`src/rtl/pe_traffic_gen.sv`:
```
// pe_traffic_gen: NoC PE that injects single-flit packets round-robin to the other PEs and checks the flits it receives.
// Ports:
//   sclk, rst                       clock, synchronous active-high reset
//   i_enable                        allows a new packet to start
//   i_data, i_data_valid            flit arriving from the NoC
//   o_data_ready                    sink ready, high whenever out of reset
//   o_data, o_data_valid            injected flit toward the NoC
//   i_data_ready                    NoC accepts the injected flit
//   o_tx_count, o_rx_count          packets sent and received
//   o_err_count                     receive check failures, saturating
//   o_done                          PKT_LIMIT packets have been injected
module pe_traffic_gen #(
    parameter int ADDRESS    = 0,
    parameter int NUM_PE     = 4,
    parameter int DATA_W     = 32,
    parameter int PKT_LIMIT  = 16,
    parameter int INJ_PERIOD = 8
) (
    input  logic              sclk,
    input  logic              rst,
    input  logic              i_enable,
    input  logic [DATA_W-1:0] i_data,
    input  logic              i_data_valid,
    output logic              o_data_ready,
    output logic [DATA_W-1:0] o_data,
    output logic              o_data_valid,
    input  logic              i_data_ready,
    output logic [31:0]       o_tx_count,
    output logic [31:0]       o_rx_count,
    output logic [15:0]       o_err_count,
    output logic              o_done
);
    localparam int ADDR_W = (NUM_PE > 2) ? $clog2(NUM_PE) : 1;
    localparam logic [ADDR_W-1:0] ME = ADDR_W'(ADDRESS);
    localparam logic [ADDR_W-1:0] INIT = ADDR_W'((ADDRESS + 1) % NUM_PE);
    localparam logic [31:0] PERIOD = 32'(INJ_PERIOD);
    localparam logic [31:0] LIMIT = 32'(PKT_LIMIT);

    typedef enum logic [1:0] {GAP, SEND, DONE} state_t;

    state_t state_q, state_d;
    logic [31:0] gap_q, gap_d, tx_q, tx_d, rx_q, rx_d;
    logic [15:0] err_q, err_d;
    logic [ADDR_W-1:0] ptr_q, ptr_d;
    logic [DATA_W-1:0] data_q, data_d, flit;
    logic ready_q;
    logic [15:0] seq_q [NUM_PE];
    logic [15:0] seq_d [NUM_PE];
    logic [15:0] exp_q [NUM_PE];
    logic [15:0] exp_d [NUM_PE];

    logic [ADDR_W-1:0] dst, src;
    logic [15:0] sq;
    logic acc, src_ok, bad, unused_bits;

    function automatic logic [ADDR_W-1:0] nxt(input logic [ADDR_W-1:0] p);
        return (32'(p) == 32'(NUM_PE - 1)) ? '0 : p + ADDR_W'(1);
    endfunction

    // Round-robin step that never lands on our own address.
    function automatic logic [ADDR_W-1:0] adv(input logic [ADDR_W-1:0] p);
        return (nxt(p) == ME) ? nxt(nxt(p)) : nxt(p);
    endfunction

    assign dst = i_data[ADDR_W-1:0];
    assign src = i_data[2*ADDR_W-1:ADDR_W];
    assign sq = i_data[DATA_W-1 -: 16];
    assign unused_bits = ^i_data;
    assign acc = i_data_valid & ready_q;
    assign src_ok = ({1'b0, src} < (ADDR_W+1)'(NUM_PE)) && (src != ME);
    assign bad = (dst != ME) || !src_ok || (sq != exp_q[src]);

    always_comb begin
        flit = '0;
        flit[ADDR_W-1:0] = ptr_q;
        flit[2*ADDR_W-1:ADDR_W] = ME;
        flit[DATA_W-1 -: 16] = seq_q[ptr_q];
    end

    always_comb begin
        state_d = state_q;
        gap_d = gap_q;
        tx_d = tx_q;
        rx_d = rx_q;
        err_d = err_q;
        ptr_d = ptr_q;
        data_d = data_q;
        seq_d = seq_q;
        exp_d = exp_q;
        case (state_q)
            GAP: begin
                // The gap only counts enabled cycles, so latency restarts from enable.
                gap_d = !i_enable ? '0 : (gap_q == PERIOD ? gap_q : gap_q + 32'd1);
                if (PKT_LIMIT == 0) state_d = DONE;
                else if (i_enable && gap_q == PERIOD && tx_q < LIMIT) begin
                    state_d = SEND;
                    data_d = flit;
                end
            end
            SEND: if (i_data_ready) begin
                tx_d = tx_q + 32'd1;
                seq_d[ptr_q] = seq_q[ptr_q] + 16'd1;
                ptr_d = adv(ptr_q);
                gap_d = '0;
                state_d = (tx_q + 32'd1 == LIMIT) ? DONE : GAP;
            end
            default: ;
        endcase
        if (acc) begin
            rx_d = rx_q + 32'd1;
            if (bad && err_q != 16'hFFFF) err_d = err_q + 16'd1;
            // Match or mismatch, the next expected value follows the received one.
            if (src_ok) exp_d[src] = sq + 16'd1;
        end
    end

    always_ff @(posedge sclk) begin
        if (rst) begin
            state_q <= GAP;
            gap_q <= '0;
            tx_q <= '0;
            rx_q <= '0;
            err_q <= '0;
            ptr_q <= INIT;
            data_q <= '0;
            ready_q <= 1'b0;
            seq_q <= '{default: '0};
            exp_q <= '{default: '0};
        end else begin
            state_q <= state_d;
            gap_q <= gap_d;
            tx_q <= tx_d;
            rx_q <= rx_d;
            err_q <= err_d;
            ptr_q <= ptr_d;
            data_q <= data_d;
            ready_q <= 1'b1;
            seq_q <= seq_d;
            exp_q <= exp_d;
        end
    end

    assign o_data_ready = ready_q;
    assign o_data = data_q;
    assign o_data_valid = (state_q == SEND);
    assign o_tx_count = tx_q;
    assign o_rx_count = rx_q;
    assign o_err_count = err_q;
    assign o_done = (state_q == DONE);
endmodule

```
`config.mk`:
```
export PLATFORM = ihp-sg13g2
export DESIGN_NAME = pe_traffic_gen
export DESIGN_NICKNAME = d
export VERILOG_FILES = /design/src/rtl/pe_traffic_gen.sv
export SDC_FILE = /design/constraint.sdc
export NUM_CORES = 1
export LEC_CHECK = 0
export BUFFER_PORTS_ARGS = -buffer_cell sg13g2_buf_4
export CORE_MARGIN = 25
export CORE_UTILIZATION = 34
export CTS_BUF_LIST = sg13g2_buf_4
export CTS_CLUSTER_SIZE = 7
export DETAILED_ROUTE_END_ITERATION = 6
export PLACE_DENSITY = 0.49
export SETUP_SLACK_MARGIN = 0.15
export SYNTH_ARGS = -nofsm -noshare
export SYNTH_HDL_FRONTEND = slang
export SYNTH_SLANG_ARGS = --single-unit
```
`constraint.sdc`:
```
create_clock -name sclk -period 5.3 [get_ports sclk]
set_input_delay 1.06 -clock sclk [delete_from_list [all_inputs] [get_ports sclk]]
set_output_delay 1.06 -clock sclk [all_outputs]
set_load 0.02 [all_outputs]
```
==> reports/qor.yml, run 1 <==
detailed_routing:
  drt_first_iter_violations: 371
  wl_metal3_um: 22230
  vias_per_cell: 5.472
  route.layer.metal2.wl_um: 24340
  wl_per_cell_um: 25.72
  drt-total-wl_um: 46970
  drc: 0
  wl_metal4_um: 412
  vias: 9992
  dr.pass1.iters: 4
  antenna_left: 0
clocking:
  clk_latency_ns: 0.42
  cts-htree-levels: 3
  ctsHoldBuffers: 0
  cts_sinks: 247
  numCtsBuffers: 56
  clk_pin_slew_ns: 0.04
  cts-root-buf: "buf_4"
  cts_tree: "built"
  post-cts-setup-buffers: 0
  clk_path_buf_depth: 3
  cts_resized: 0
worst_setup_path:
  reg2reg_slack_ns: 2.83
  critPathMaxFanout: 8
  arrival_ns: 3.11
  endpoint_kind: "flip-flop"
  reg2reg_depth: 9
  start_kind: "input port"
  cp.required_ns: 5.59
  path_class: "input port to flip-flop"
synth:
  synth.yosys.seq_area_share_pct: 51.36
  syn_area_per_cell_um2: 16.98
  synth_comb_area_leader: "simple AND/OR/NAND/NOR gates"
  yosys_most_used_dff: "dfrbpq_1"
  yosysUniqueCellTypes: 37
  synth-simple-area-share_pct: 23.90
  ys_top_cells_by_area: "dfrbpq_1 (51%), nor2_1 (9.5%), xor2_1 (4.7%)"
  yosysWarnings: 1
  synth.most_common_cell: "nor2_1"
  synth_area_mm2: 0.02356
  synth_xor_area_share_pct: 8.626
  synthMuxAreaShare_pct: 5.361
  synthCells: 1387
  synth_compound_area_share_pct: 5.990
  ys_seq_elements: 247
  netlist_top_cells_count: "nor2_1 (309), dfrbpq_1 (247), buf_1 (95)"
  synth_top_area_share_pct: 51.36
  yosysTopAreaCell: "dfrbpq_1"
global_routing:
  grt_max_degree: 9
  grt.overflow.total: 0
  grt_usage_pct: 6.246
  grt_pass1_wl_um: 72300
  antenna_found_initial: 0
  grt_pass1_vias: 10486
final_layout:
  antenna_cells: 0
  n_fill_cell: 4332
  area.growth.synth_to_final_pct: 18.40
  drive_gt1_share_pct: 10.51
  final_util_pct: 40.73
  multi_input_area_mm2: 0.01034
  seqCellArea_mm2: 0.01210
  final_area_mm2: 0.02789
  finalNetCount: 1839
placement:
  dp_slack_ns: 2.097
  dpl.hpwl_um: 35690
  gp_congestion: 0.5328
  port_buffers: 125
  place_area_mm2: 0.02692
sta:
  slew_violations: 0
  clock_skew_ns: 0.01436
  fmax_ghz: 0.3544
  setup_viol: 0
  post-route-period-util_pct: 53.24
  finalSetupTns_ns: 0
  slew-limit-headroom_pct: 72.36
  fanout_violations: 0
  grt_setup_unrepaired: "no"
  setup_ws_ns: 2.478
  post-route-min-period_ns: 2.822
  tightestPinTransition_ns: 0.6929
  hold_violations: 0
floorplanning:
  tap_cells: 0
  die_y_um: 313.2
  core.rowCount: 69
  boundaryPins: 152
  die_x_um: 313.2
  dieArea_mm2: 0.09811
  fp.coreArea_mm2: 0.06848
  start_util_pct: 34.40
run_status:
  status: "finished clean"
power:
  ir_worst_vdd_mv: 1.179
  power_density_mw_per_mm2: 127.2
  total_power_mw: 3.548
  p_leak_nw: 2630
min_path:
  min_path_cells: 2
  hold_class: "flip-flop to flip-flop"
job:
  maxCapViolations: 0
[layer usage]
layer	global-route usage, %	vias to the layer above	part of all wire [%]
Metal5	0	-	0
Metal4	0	0	0.88
Metal3	10.68	53	47
Metal2	14.66	4478	52
Metal1	-	5461	-
[cell families (layout without fill, tap and decap cells)]
group,count (synthesis),after routing
compound gates,150,150
xor+xnor,140,140
buf+inv,139,319
flops,247,247
mux,52,52
other cells,2,261
simple gates,657,657
[placed cells by master (no fill, tap or decap), types with 4 or more instances in the layout]
master    instances
dfrbpq_1        247
inv_1            43
nand4_1          36
nor3_1           60
buf_1            91
xor2_1           77
mux2_1           36
mux4_1           16
a22oi_1          13
tielo            14
nor2b_1          10
and2_1           41
o21ai_1          71
or2_1             4
nor4_1           19
and4_1           19
and3_1           10
or3_1             6
xnor2_1          63
nand2b_1         11
or4_1             4
a21oi_1          60
nor2_1          309
buf_4           182
nand3_1          50
nand2_1          65
tiehi           247
nand3b_1          6
[registers in the layout (all words and copies together), names as in the netlist]
register / flops
exp_q: 48
seq_q: 64
gap_q: 32
o_rx_count: 32
o_data_ready: 1
state_q: 2
o_data: 18
ptr_q: 2
o_tx_count: 32
o_err_count: 16
[power by group]
group | switching (mW) | internal, mW | total (mW)
Combinational | 0.0848 | 0.0383 | 0.123
Clock | 0.476 | 0.410 | 0.888
Sequential | 0.00679 | 2.53 | 2.54
Total | 0.567 | 2.98 | 3.55
[path summary, 6_finish.rpt]
| path | from | to |
|---|---|---|
| min | exp_q[0]$_SDFFE_PP0P_ | exp_q[0]$_SDFFE_PP0P_ |
| max reg2reg | ptr_q[0]$_SDFFE_PP1P_ | seq_q[31]$_SDFFE_PP0P_ |
| min reg2reg | exp_q[0]$_SDFFE_PP0P_ | exp_q[0]$_SDFFE_PP0P_ |
| max | i_data[3] | o_err_count[5]$_SDFFE_PP0P_ |
[area by class of cell]
cell class              count  share of cell area (%)
clock inverters            25                  0.5204
multi-input cells         999                   37.06
repair buffers            216                   8.873
flip-flops and latches    247                   43.38
tie cells                 261                   6.791
inverters                  21                  0.4098
clock buffers              57                   2.966
[critical path, cell delays in order]
cell and delay [ns]:
buf_4 0.07, buf_1 0.19, buf_1 0.21, buf_1 0.19, buf_1 0.20, a221oi_1 0.12
or2_1 0.14, nor4_1 0.17, and4_1 0.31, buf_1 0.20, nor3_1 0.09, mux2_1 0.14
[through the flow]
stage                     hold WS [ns]  instances
after CTS                       0.3089       1826
after detailed placement        0.2962       1744
after global placement          0.2951       1744
after floorplan                 0.2766       1646
after global routing            0.3247       1826
final                           0.3052       1826
No activity file was read; power rests on OpenSTA's default activity.
==> inputs of run 2 (changes only) <==
--- a/config.mk
+++ b/config.mk
@@ -5,13 +5,14 @@
 export SDC_FILE = /design/constraint.sdc
 export NUM_CORES = 1
 export LEC_CHECK = 0
+export ABC_AREA = 1
 export BUFFER_PORTS_ARGS = -buffer_cell sg13g2_buf_4
 export CORE_MARGIN = 25
 export CORE_UTILIZATION = 34
 export CTS_BUF_LIST = sg13g2_buf_4
 export CTS_CLUSTER_SIZE = 7
 export DETAILED_ROUTE_END_ITERATION = 6
-export PLACE_DENSITY = 0.49
+export PLACE_DENSITY = 0.51
 export SETUP_SLACK_MARGIN = 0.15
 export SYNTH_ARGS = -nofsm -noshare
 export SYNTH_HDL_FRONTEND = slang
==> constraint.sdc (replaced) <==
create_clock -name sclk -period 2.4 [get_ports sclk]
set_input_delay 0.48 -clock sclk [delete_from_list [all_inputs] [get_ports sclk]]
set_output_delay 0.48 -clock sclk [all_outputs]
set_load 0.02 [all_outputs]
==> reports/qor.yml, run 2 <==
detailed_routing:
  route.layer.metal2.wl_um: 25720  # was 24340 um
  vias_per_cell: 5.379  # was 5.472
  drt-total-wl_um: 47650  # was 46970 um
  wl_per_cell_um: 23.27  # was 25.72 um
  drt_first_iter_violations: 516  # was 371
  vias: 11016  # was 9992
  wl_metal3_um: 20920  # was 22230 um
  antenna_left: 0  # unchanged
  drc: 0  # unchanged
  wl_metal4_um: 1001  # was 412 um
  dr.pass1.iters: 5  # was 4
  highest_layer: "Metal5"  # was Metal4
clocking:
  cts_sinks: 247  # unchanged
  clk_latency_ns: 0.41  # was 0.42 ns
  clk_path_buf_depth: 3  # unchanged
  numCtsBuffers: 57  # was 56
  ctsHoldBuffers: 0  # unchanged
  clk_pin_slew_ns: 0.05  # was 0.04 ns
  cts-root-buf: "buf_4"  # unchanged
  cts-htree-levels: 3  # unchanged
  cts_tree: "built"  # unchanged
global_routing:
  grt_pass1_vias: 11099  # was 10486
  grt_pass1_wl_um: 72780  # was 72300 um
  grt_max_degree: 9  # unchanged
  grt.overflow.total: 0  # unchanged
  antenna_found_initial: 0  # unchanged
  grt_usage_pct: 6.474  # was 6.246%
power:
  ir_worst_vdd_mv: 5.447  # was 1.179 mV
  power_density_mw_per_mm2: 276.3  # was 127.2 mW/mm2
  p_leak_nw: 2381  # was 2630 nW
sta:
  post-route-min-period_ns: 2.144
  post-route-period-util_pct: 89.35
  slew_violations: 0  # unchanged
  slew-limit-headroom_pct: 83.47  # was 72.36%
  finalSetupTns_ns: 0  # unchanged
  whs_ns: 0.2824  # was 0.3052 ns
  fmax_ghz: 0.4663
  hold_violations: 0  # unchanged
  tightestPinTransition_ns: 0.4146  # was 0.6929 ns
  clock_skew_ns: 0.02654  # was 0.01436 ns
  fanout_violations: 0  # unchanged
  setup_viol: 0  # unchanged
  grt_setup_unrepaired: "yes"  # was no
min_path:
  hold_start: "rst"  # was exp_q[0]$_SDFFE_PP0P_
  hold_end: "o_tx_count[0]$_SDFFE_PP0P_"  # was exp_q[0]$_SDFFE_PP0P_
  hold_class: "input port to flip-flop"  # was flip-flop to flip-flop
  min_path_cells: 2  # unchanged
placement:
  port_buffers: 125  # unchanged
  dpl.hpwl_um: 36700  # was 35690 um
  place_area_mm2: 0.02676  # was 0.02692 mm2
  gp_congestion: 0.5088  # was 0.5328
final_layout:
  final_cell_mix: "tiehi (247), dfrbpq_1 (236), buf_4 (185)"  # was nor2_1 (309), dfrbpq_1 (247), tiehi (247)
  area.growth.synth_to_final_pct: 25.95  # was 18.40%
  reg.largest.list: "seq_q x64, exp_q x48"  # unchanged
  drive_gt1_share_pct: 14.06  # was 10.51%
  finalNetCount: 2057  # was 1839
  final_area_mm2: 0.02833  # was 0.02789 mm2
  antenna_cells: 0  # unchanged
  top_register: "seq_q"  # unchanged
  final_common_cell: "tiehi"  # was nor2_1
  largest_reg_flops: 64  # unchanged
synth:
  yosys_most_used_dff: "dfrbpq_1"  # unchanged
  synth.yosys.seq_area_share_pct: 53.80  # was 51.36%
  syn_area_per_cell_um2: 15.47  # was 16.98 um2
  yosysTopAreaCell: "dfrbpq_1"  # unchanged
  synth_top_area_share_pct: 53.80  # was 51.36%
  yosysUniqueCellTypes: 31  # was 37
  ys_top_cells_by_area: "dfrbpq_1 (54%), a21oi_1 (6.9%), o21ai_1 (6.5%)"  # was dfrbpq_1 (51%), nor2_1 (9.5%), xor2_1 (4.7%)
  synthCells: 1454  # was 1387
  yosysWarnings: 1  # unchanged
  synth.most_common_cell: "dfrbpq_1"  # was nor2_1
  netlist_top_cells_count: "dfrbpq_1 (247), a21oi_1 (171), nor2_1 (163)"  # was nor2_1 (309), dfrbpq_1 (247), buf_1 (95)
  ys_seq_elements: 247  # unchanged
  synth_area_mm2: 0.02249  # was 0.02356 mm2
floorplanning:
  start_util_pct: 34.65  # was 34.40%
  die_y_um: 307.2  # was 313.2 um
  dieArea_mm2: 0.09438  # was 0.09811 mm2
  tap_cells: 0  # unchanged
  fp.coreArea_mm2: 0.06492  # was 0.06848 mm2
  boundaryPins: 152  # unchanged
  core.rowCount: 67  # was 69
  die_x_um: 307.2  # was 313.2 um
run_status:
  status: "finished clean"  # unchanged
worst_setup_path:
  r2r-start: "o_tx_count[1]$_SDFFE_PP0P_"  # was ptr_q[0]$_SDFFE_PP1P_
  endpoint_kind: "flip-flop"  # unchanged
  critPathMaxFanout: 5  # was 8
  cp.required_ns: 2.66  # was 5.59 ns
  path_cells: "nand2_2 -> nor2_2 -> nand3_1 -> nor3_2 -> nand4_1 -> buf_2 -> nor3_2 -> nand4_1 -> nor3_2 -> nand4_1 -> buf_1 -> nor3_2 -> nor2_1 -> nor2_2 -> nand3_1 -> a21oi_1"  # was buf_4 -> buf_1 -> buf_1 -> buf_1 -> buf_1 -> a221oi_1 -> or2_1 -> nor4_1 -> and4_1 -> buf_1 -> nor3_1 -> mux2_1
  max_stage_delay_ns: 0.20  # was 0.31 ns
  reg2reg_depth: 16  # was 9
  cp_common_cell: "nor3_2"  # was buf_1
  reg2reg_slack_ns: 0.26  # was 2.83 ns
  timing.rr.end: "state_q[1]$_SDFFE_PP0P_"  # was seq_q[31]$_SDFFE_PP0P_
  path_class: "flip-flop to flip-flop"  # was input port to flip-flop
  crit_slowest_cell: "dfrbpq_2"  # was and4_1
  arrival_ns: 2.41  # was 3.11 ns
  start_kind: "flip-flop"  # was input port
job:
  maxCapViolations: 0  # unchanged
## run 2: cell types whose count changed after synthesis, sizes merged, moves of 36 or more
cell / before / now
nor3: 63 / 102
o21ai: 71 / 161
a21oi: 60 / 171
xor2: 77 / 8
mux2: 36 / 0
nor2: 310 / 169
nand2: 65 / 136
inv: 21 / 141
## run 2: repair_timing
item	in CTS	in global routing
resized for setup	4	49
setup buffers	6	44
pin swaps	4	42
setup endpoints to repair	9	41
## run 2: stage by stage
stage / power, mW / worst slack (ns) / instances / util [%]
after floorplan: 5.826 / 0.2048 / 1713 / -
after detailed placement: 5.913 / 0.05207 / 1911 / 41.22
after global placement: 5.913 / 0.04989 / 1911 / 41.22
final: 7.828 / 0.2557 / 2048 / 43.64
after CTS: 7.873 / 0.1286 / 2004 / 42.86
after global routing: 8.101 / 0.03961 / 2048 / 43.64
## run 2: final cells by class
class / instances / area [um2]
repair buffers: 338 / 3458
clock buffers: 57 / 827.4
tie cells: 261 / 1894
clock inverters: 30 / 172.4
inverters: 141 / 772.9
flip-flops and latches: 247 / 12120
fillers: 4088 / 36590
multi-input cells: 974 / 9085
## run 2: worst max path at each step
stage | from | endpoint | slack (ns) | depth (start not counted)
after global placement | i_data[17] | exp_q[15]$_SDFFE_PP0P_ | 0.05 | 20
after detailed placement | i_data[17] | exp_q[47]$_SDFFE_PP0P_ | 0.05 | 20
after floorplan | i_data[16] | exp_q[15]$_SDFFE_PP0P_ | 0.20 | 20
final | o_tx_count[1]$_SDFFE_PP0P_ | state_q[1]$_SDFFE_PP0P_ | 0.26 | 16
after global routing | o_tx_count[1]$_SDFFE_PP0P_ | state_q[1]$_SDFFE_PP0P_ | 0.04 | 16
after CTS | o_tx_count[4]$_SDFFE_PP0P_ | state_q[1]$_SDFFE_PP0P_ | 0.13 | 18
## run 2: report_power, final
| part | internal, mW | switching [mW] | total (mW) |
|---|---|---|---|
| Sequential | 5.59 | 0.0118 | 5.60 |
| Combinational | 0.0728 | 0.174 | 0.247 |
| Clock | 0.913 | 1.07 | 1.98 |
| Total | 6.57 | 1.25 | 7.83 |
## run 2: cell families after synthesis
kind of cell | after synthesis | share of synthesized area [%]
compound gates | 367 | 15.37
xor+xnor | 51 | 3.291
flops | 247 | 53.80
simple gates | 556 | 21.09
other cells | 2 | 0.06453
buf+inv | 231 | 6.381
## run 2: worst max-delay path: cells and delay by family, from the launching register on
kind	cells	cell delay [ns]
and+or+nand+nor	13	1.48
buffers and inverters	2	0.24
AOI/OAI and AO/OA	1	0.09
DFF	1	0.20
## run 2: layer usage
metal | vias to the layer above | GRT usage, %
Metal5 | - | 0
Metal1 | 5998 | -
Metal3 | 145 | 10.48
Metal2 | 4871 | 15.88
Metal4 | 2 | 0.07720
==> inputs of run 3 (changes only) <==
--- a/config.mk
+++ b/config.mk
@@ -5,13 +5,13 @@
 export SDC_FILE = /design/constraint.sdc
 export NUM_CORES = 1
 export LEC_CHECK = 0
-export ABC_AREA = 1
 export BUFFER_PORTS_ARGS = -buffer_cell sg13g2_buf_4
 export CORE_MARGIN = 25
 export CORE_UTILIZATION = 34
 export CTS_BUF_LIST = sg13g2_buf_4
 export CTS_CLUSTER_SIZE = 7
 export DETAILED_ROUTE_END_ITERATION = 6
+export MAX_ROUTING_LAYER = Metal4
 export PLACE_DENSITY = 0.51
 export SETUP_SLACK_MARGIN = 0.15
 export SYNTH_ARGS = -nofsm -noshare
==> reports/qor.yml, run 3 (synthesis results as in run 1) <==
run_status:
  status: "finished clean"  # unchanged
global_routing:
  use_metal4_pct: 0  # was 0.07720%
  grtUsagemetal2_pct: 15.27  # was 15.88%
  grt_pass1_vias: 10610  # was 11099
  grt_usage_pct: 8.711  # was 6.474%
  grt_pass1_wl_um: 73160  # was 72780 um
  grt.overflow.total: 0  # unchanged
  antenna_found_initial: 0  # unchanged
  top_usage_layer: "Metal2"  # unchanged
  grt_max_degree: 9  # unchanged
  grtUsagemetal3_pct: 10.42  # was 10.48%
floorplanning:
  tap_cells: 0  # unchanged
  die_y_um: 313.2  # was 307.2 um
  boundaryPins: 152  # unchanged
  fp.coreArea_mm2: 0.06848  # was 0.06492 mm2
  start_util_pct: 34.40  # was 34.65%
  dieArea_mm2: 0.09811  # was 0.09438 mm2
  core.rowCount: 69  # was 67
  die_x_um: 313.2  # was 307.2 um
worst_setup_path:
  max_stage_delay_ns: 0.29  # was 0.20 ns
  critPathMaxFanout: 5  # unchanged
  reg2reg_slack_ns: 0.39  # was 0.26 ns
  cp.required_ns: 2.70  # was 2.66 ns
  crit_slowest_cell: "and4_1"  # was dfrbpq_2
  endpoint_kind: "flip-flop"  # unchanged
  cp_num_buf_inv: 2  # unchanged
  cp_common_cell: "nor2_1"  # was nor3_2
  path_cells: "buf_1 -> mux4_1 -> and4_1 -> nand3_1 -> buf_4 -> nor2_1 -> nand3_1 -> xnor2_1 -> nor2_1 -> nor2_1"  # was nand2_2 -> nor2_2 -> nand3_1 -> nor3_2 -> nand4_1 -> buf_2 -> nor3_2 -> nand4_1 -> nor3_2 -> nand4_1 -> buf_1 -> nor3_2 -> nor2_1 -> nor2_2 -> nand3_1 -> a21oi_1
  path_class: "flip-flop to flip-flop"  # unchanged
  start_kind: "flip-flop"  # unchanged
  path_delay_family: "simple AND/OR/NAND/NOR gates"  # unchanged
  arrival_ns: 2.31  # was 2.41 ns
placement:
  gp_congestion: 0.6591  # was 0.5088
  port_buffers: 125  # unchanged
  dp_slack_ns: 0.1153  # was 0.05207 ns
  place_area_mm2: 0.02711  # was 0.02676 mm2
  dpl.hpwl_um: 36090  # was 36700 um
power:
  comb_power_share_pct: 3.5  # was 3.2%
  total_power_mw: 7.836  # was 7.828 mW
  p_int_mw: 6.580  # was 6.574 mW
  ir_worst_vdd_mv: 7.186  # was 5.447 mV
  p_clk_share_pct: 25.0  # was 25.3%
  switching_power_mw: 1.254  # was 1.252 mW
  p_leak_nw: 2630  # was 2381 nW
  power_density_mw_per_mm2: 278.7  # was 276.3 mW/mm2
  p_sw_share_pct: 16.00  # was 15.99%
  power_frac_seq_pct: 71.5  # about the same
sta:
  tightestPinTransition_ns: 0.5327  # was 0.4146 ns
  finalSetupTns_ns: 0  # unchanged
  post-route-period-util_pct: 83.73  # was 89.35%
  setup_viol: 0  # unchanged
  setup_ws_ns: 0.3905  # was 0.2557 ns
  slew-limit-headroom_pct: 78.76  # was 83.47%
  grt_setup_unrepaired: "no"  # was yes
  fmax_ghz: 0.4976  # was 0.4663 GHz
  slew_violations: 0  # unchanged
  post-route-min-period_ns: 2.009  # was 2.144 ns
  fanout_violations: 0  # unchanged
  clock_skew_ns: 0.02058  # was 0.02654 ns
  hold_violations: 0  # unchanged
detailed_routing:
  drt_first_iter_violations: 473  # was 516
  drt-total-wl_um: 47130  # was 47650 um
  wl_per_cell_um: 25.49  # was 23.27 um
  drc: 0  # unchanged
  vias_per_cell: 5.466  # was 5.379
  antenna_left: 0  # unchanged
  vias: 10107  # was 11016
  dr.pass1.iters: 5  # unchanged
job:
  maxCapViolations: 0  # unchanged
clocking:
  numCtsBuffers: 56  # was 57
  cts_sinks: 247  # unchanged
  cts_tree: "built"  # unchanged
  cts-root-buf: "buf_4"  # unchanged
  cts-htree-levels: 3  # unchanged
  clk_path_buf_depth: 3  # unchanged
  clk_pin_slew_ns: 0.04  # was 0.05 ns
  clk_latency_ns: 0.42  # was 0.41 ns
  ctsHoldBuffers: 0  # unchanged
final_layout:
  top_register: "seq_q"  # unchanged
  antenna_cells: 0  # unchanged
  n_fill_cell: 4257  # was 4088
  final_common_cell: "nor2_1"  # was tiehi
  final_cell_mix: "nor2_1 (309), dfrbpq_1 (247), tiehi (247)"  # was tiehi (247), dfrbpq_1 (236), buf_4 (185)
  largest_reg_flops: 64  # unchanged
  final_area_mm2: 0.02812  # was 0.02833 mm2
  final_util_pct: 41.06  # was 43.64%
  finalNetCount: 1863  # was 2057
  drive_gt1_share_pct: 11.52  # was 14.06%
  area.growth.synth_to_final_pct: 19.35  # was 25.95%
  reg.largest.list: "seq_q x64, exp_q x48"  # unchanged
min_path:
  hold_class: "flip-flop to flip-flop"  # was input port to flip-flop
[run 3: what timing repair did]
item | 4_1_cts | 5_1_grt
hold endpoints to repair | 0 | 0
setup endpoints to repair | 0 | 9
resized for setup | 0 | 1
setup buffers | 0 | 2
[run 3: final cells by class]
| cell class | instances | area (um2) | share of cell area [%] |
|---|---|---|---|
| clock buffers | 57 | 827.4 | 2.943 |
| inverters | 21 | 114.3 | 0.4066 |
| repair buffers | 240 | 2691 | 9.570 |
| clock inverters | 24 | 141.5 | 0.5034 |
| tie cells | 261 | 1894 | 6.737 |
| flip-flops and latches | 247 | 12100 | 43.04 |
| multi-input cells | 999 | 10350 | 36.80 |
[run 3: final timing paths]
kind,start,to,depth (start not counted)
hold / removal,seq_q[32]$_SDFFE_PP0P_,seq_q[32]$_SDFFE_PP0P_,2
hold reg to reg,seq_q[32]$_SDFFE_PP0P_,seq_q[32]$_SDFFE_PP0P_,2
setup reg to reg,ptr_q[0]$_SDFFE_PP1P_,seq_q[47]$_SDFFE_PP0P_,10
setup / recovery,ptr_q[0]$_SDFFE_PP1P_,seq_q[47]$_SDFFE_PP0P_,10
[run 3: metal layers]
metal   wire length [um]  vias to the layer above
Metal1                 -                     5523
Metal2             25100                     4496
Metal3             21490                       88
Metal4               547                        0
Metal5                 0                        -
[run 3: metrics by stage]
stage	instances	hold slack (ns)
floorplan	1646	0.2766
global placement	1766	0.2938
detailed placement	1766	0.2953
CTS	1847	0.2909
global route	1849	0.2593
finish	1849	0.3061
[run 3: power by group through the flow]
stage / sequential, mW / clock [mW] / combinational, mW
global route: 5.59 / 2.21 / 0.314
detailed placement: 5.68 / 0 / 0.270
global placement: 5.67 / 0 / 0.270
finish: 5.60 / 1.96 / 0.276
floorplan: 5.67 / 0 / 0.190
CTS: 5.60 / 2.02 / 0.271
[run 3: worst min-delay path: stages, from the launching register on]
cell and delay, ns:
dfrbpq_1 0.18, a21oi_1 0.07, nor2_1 0.03
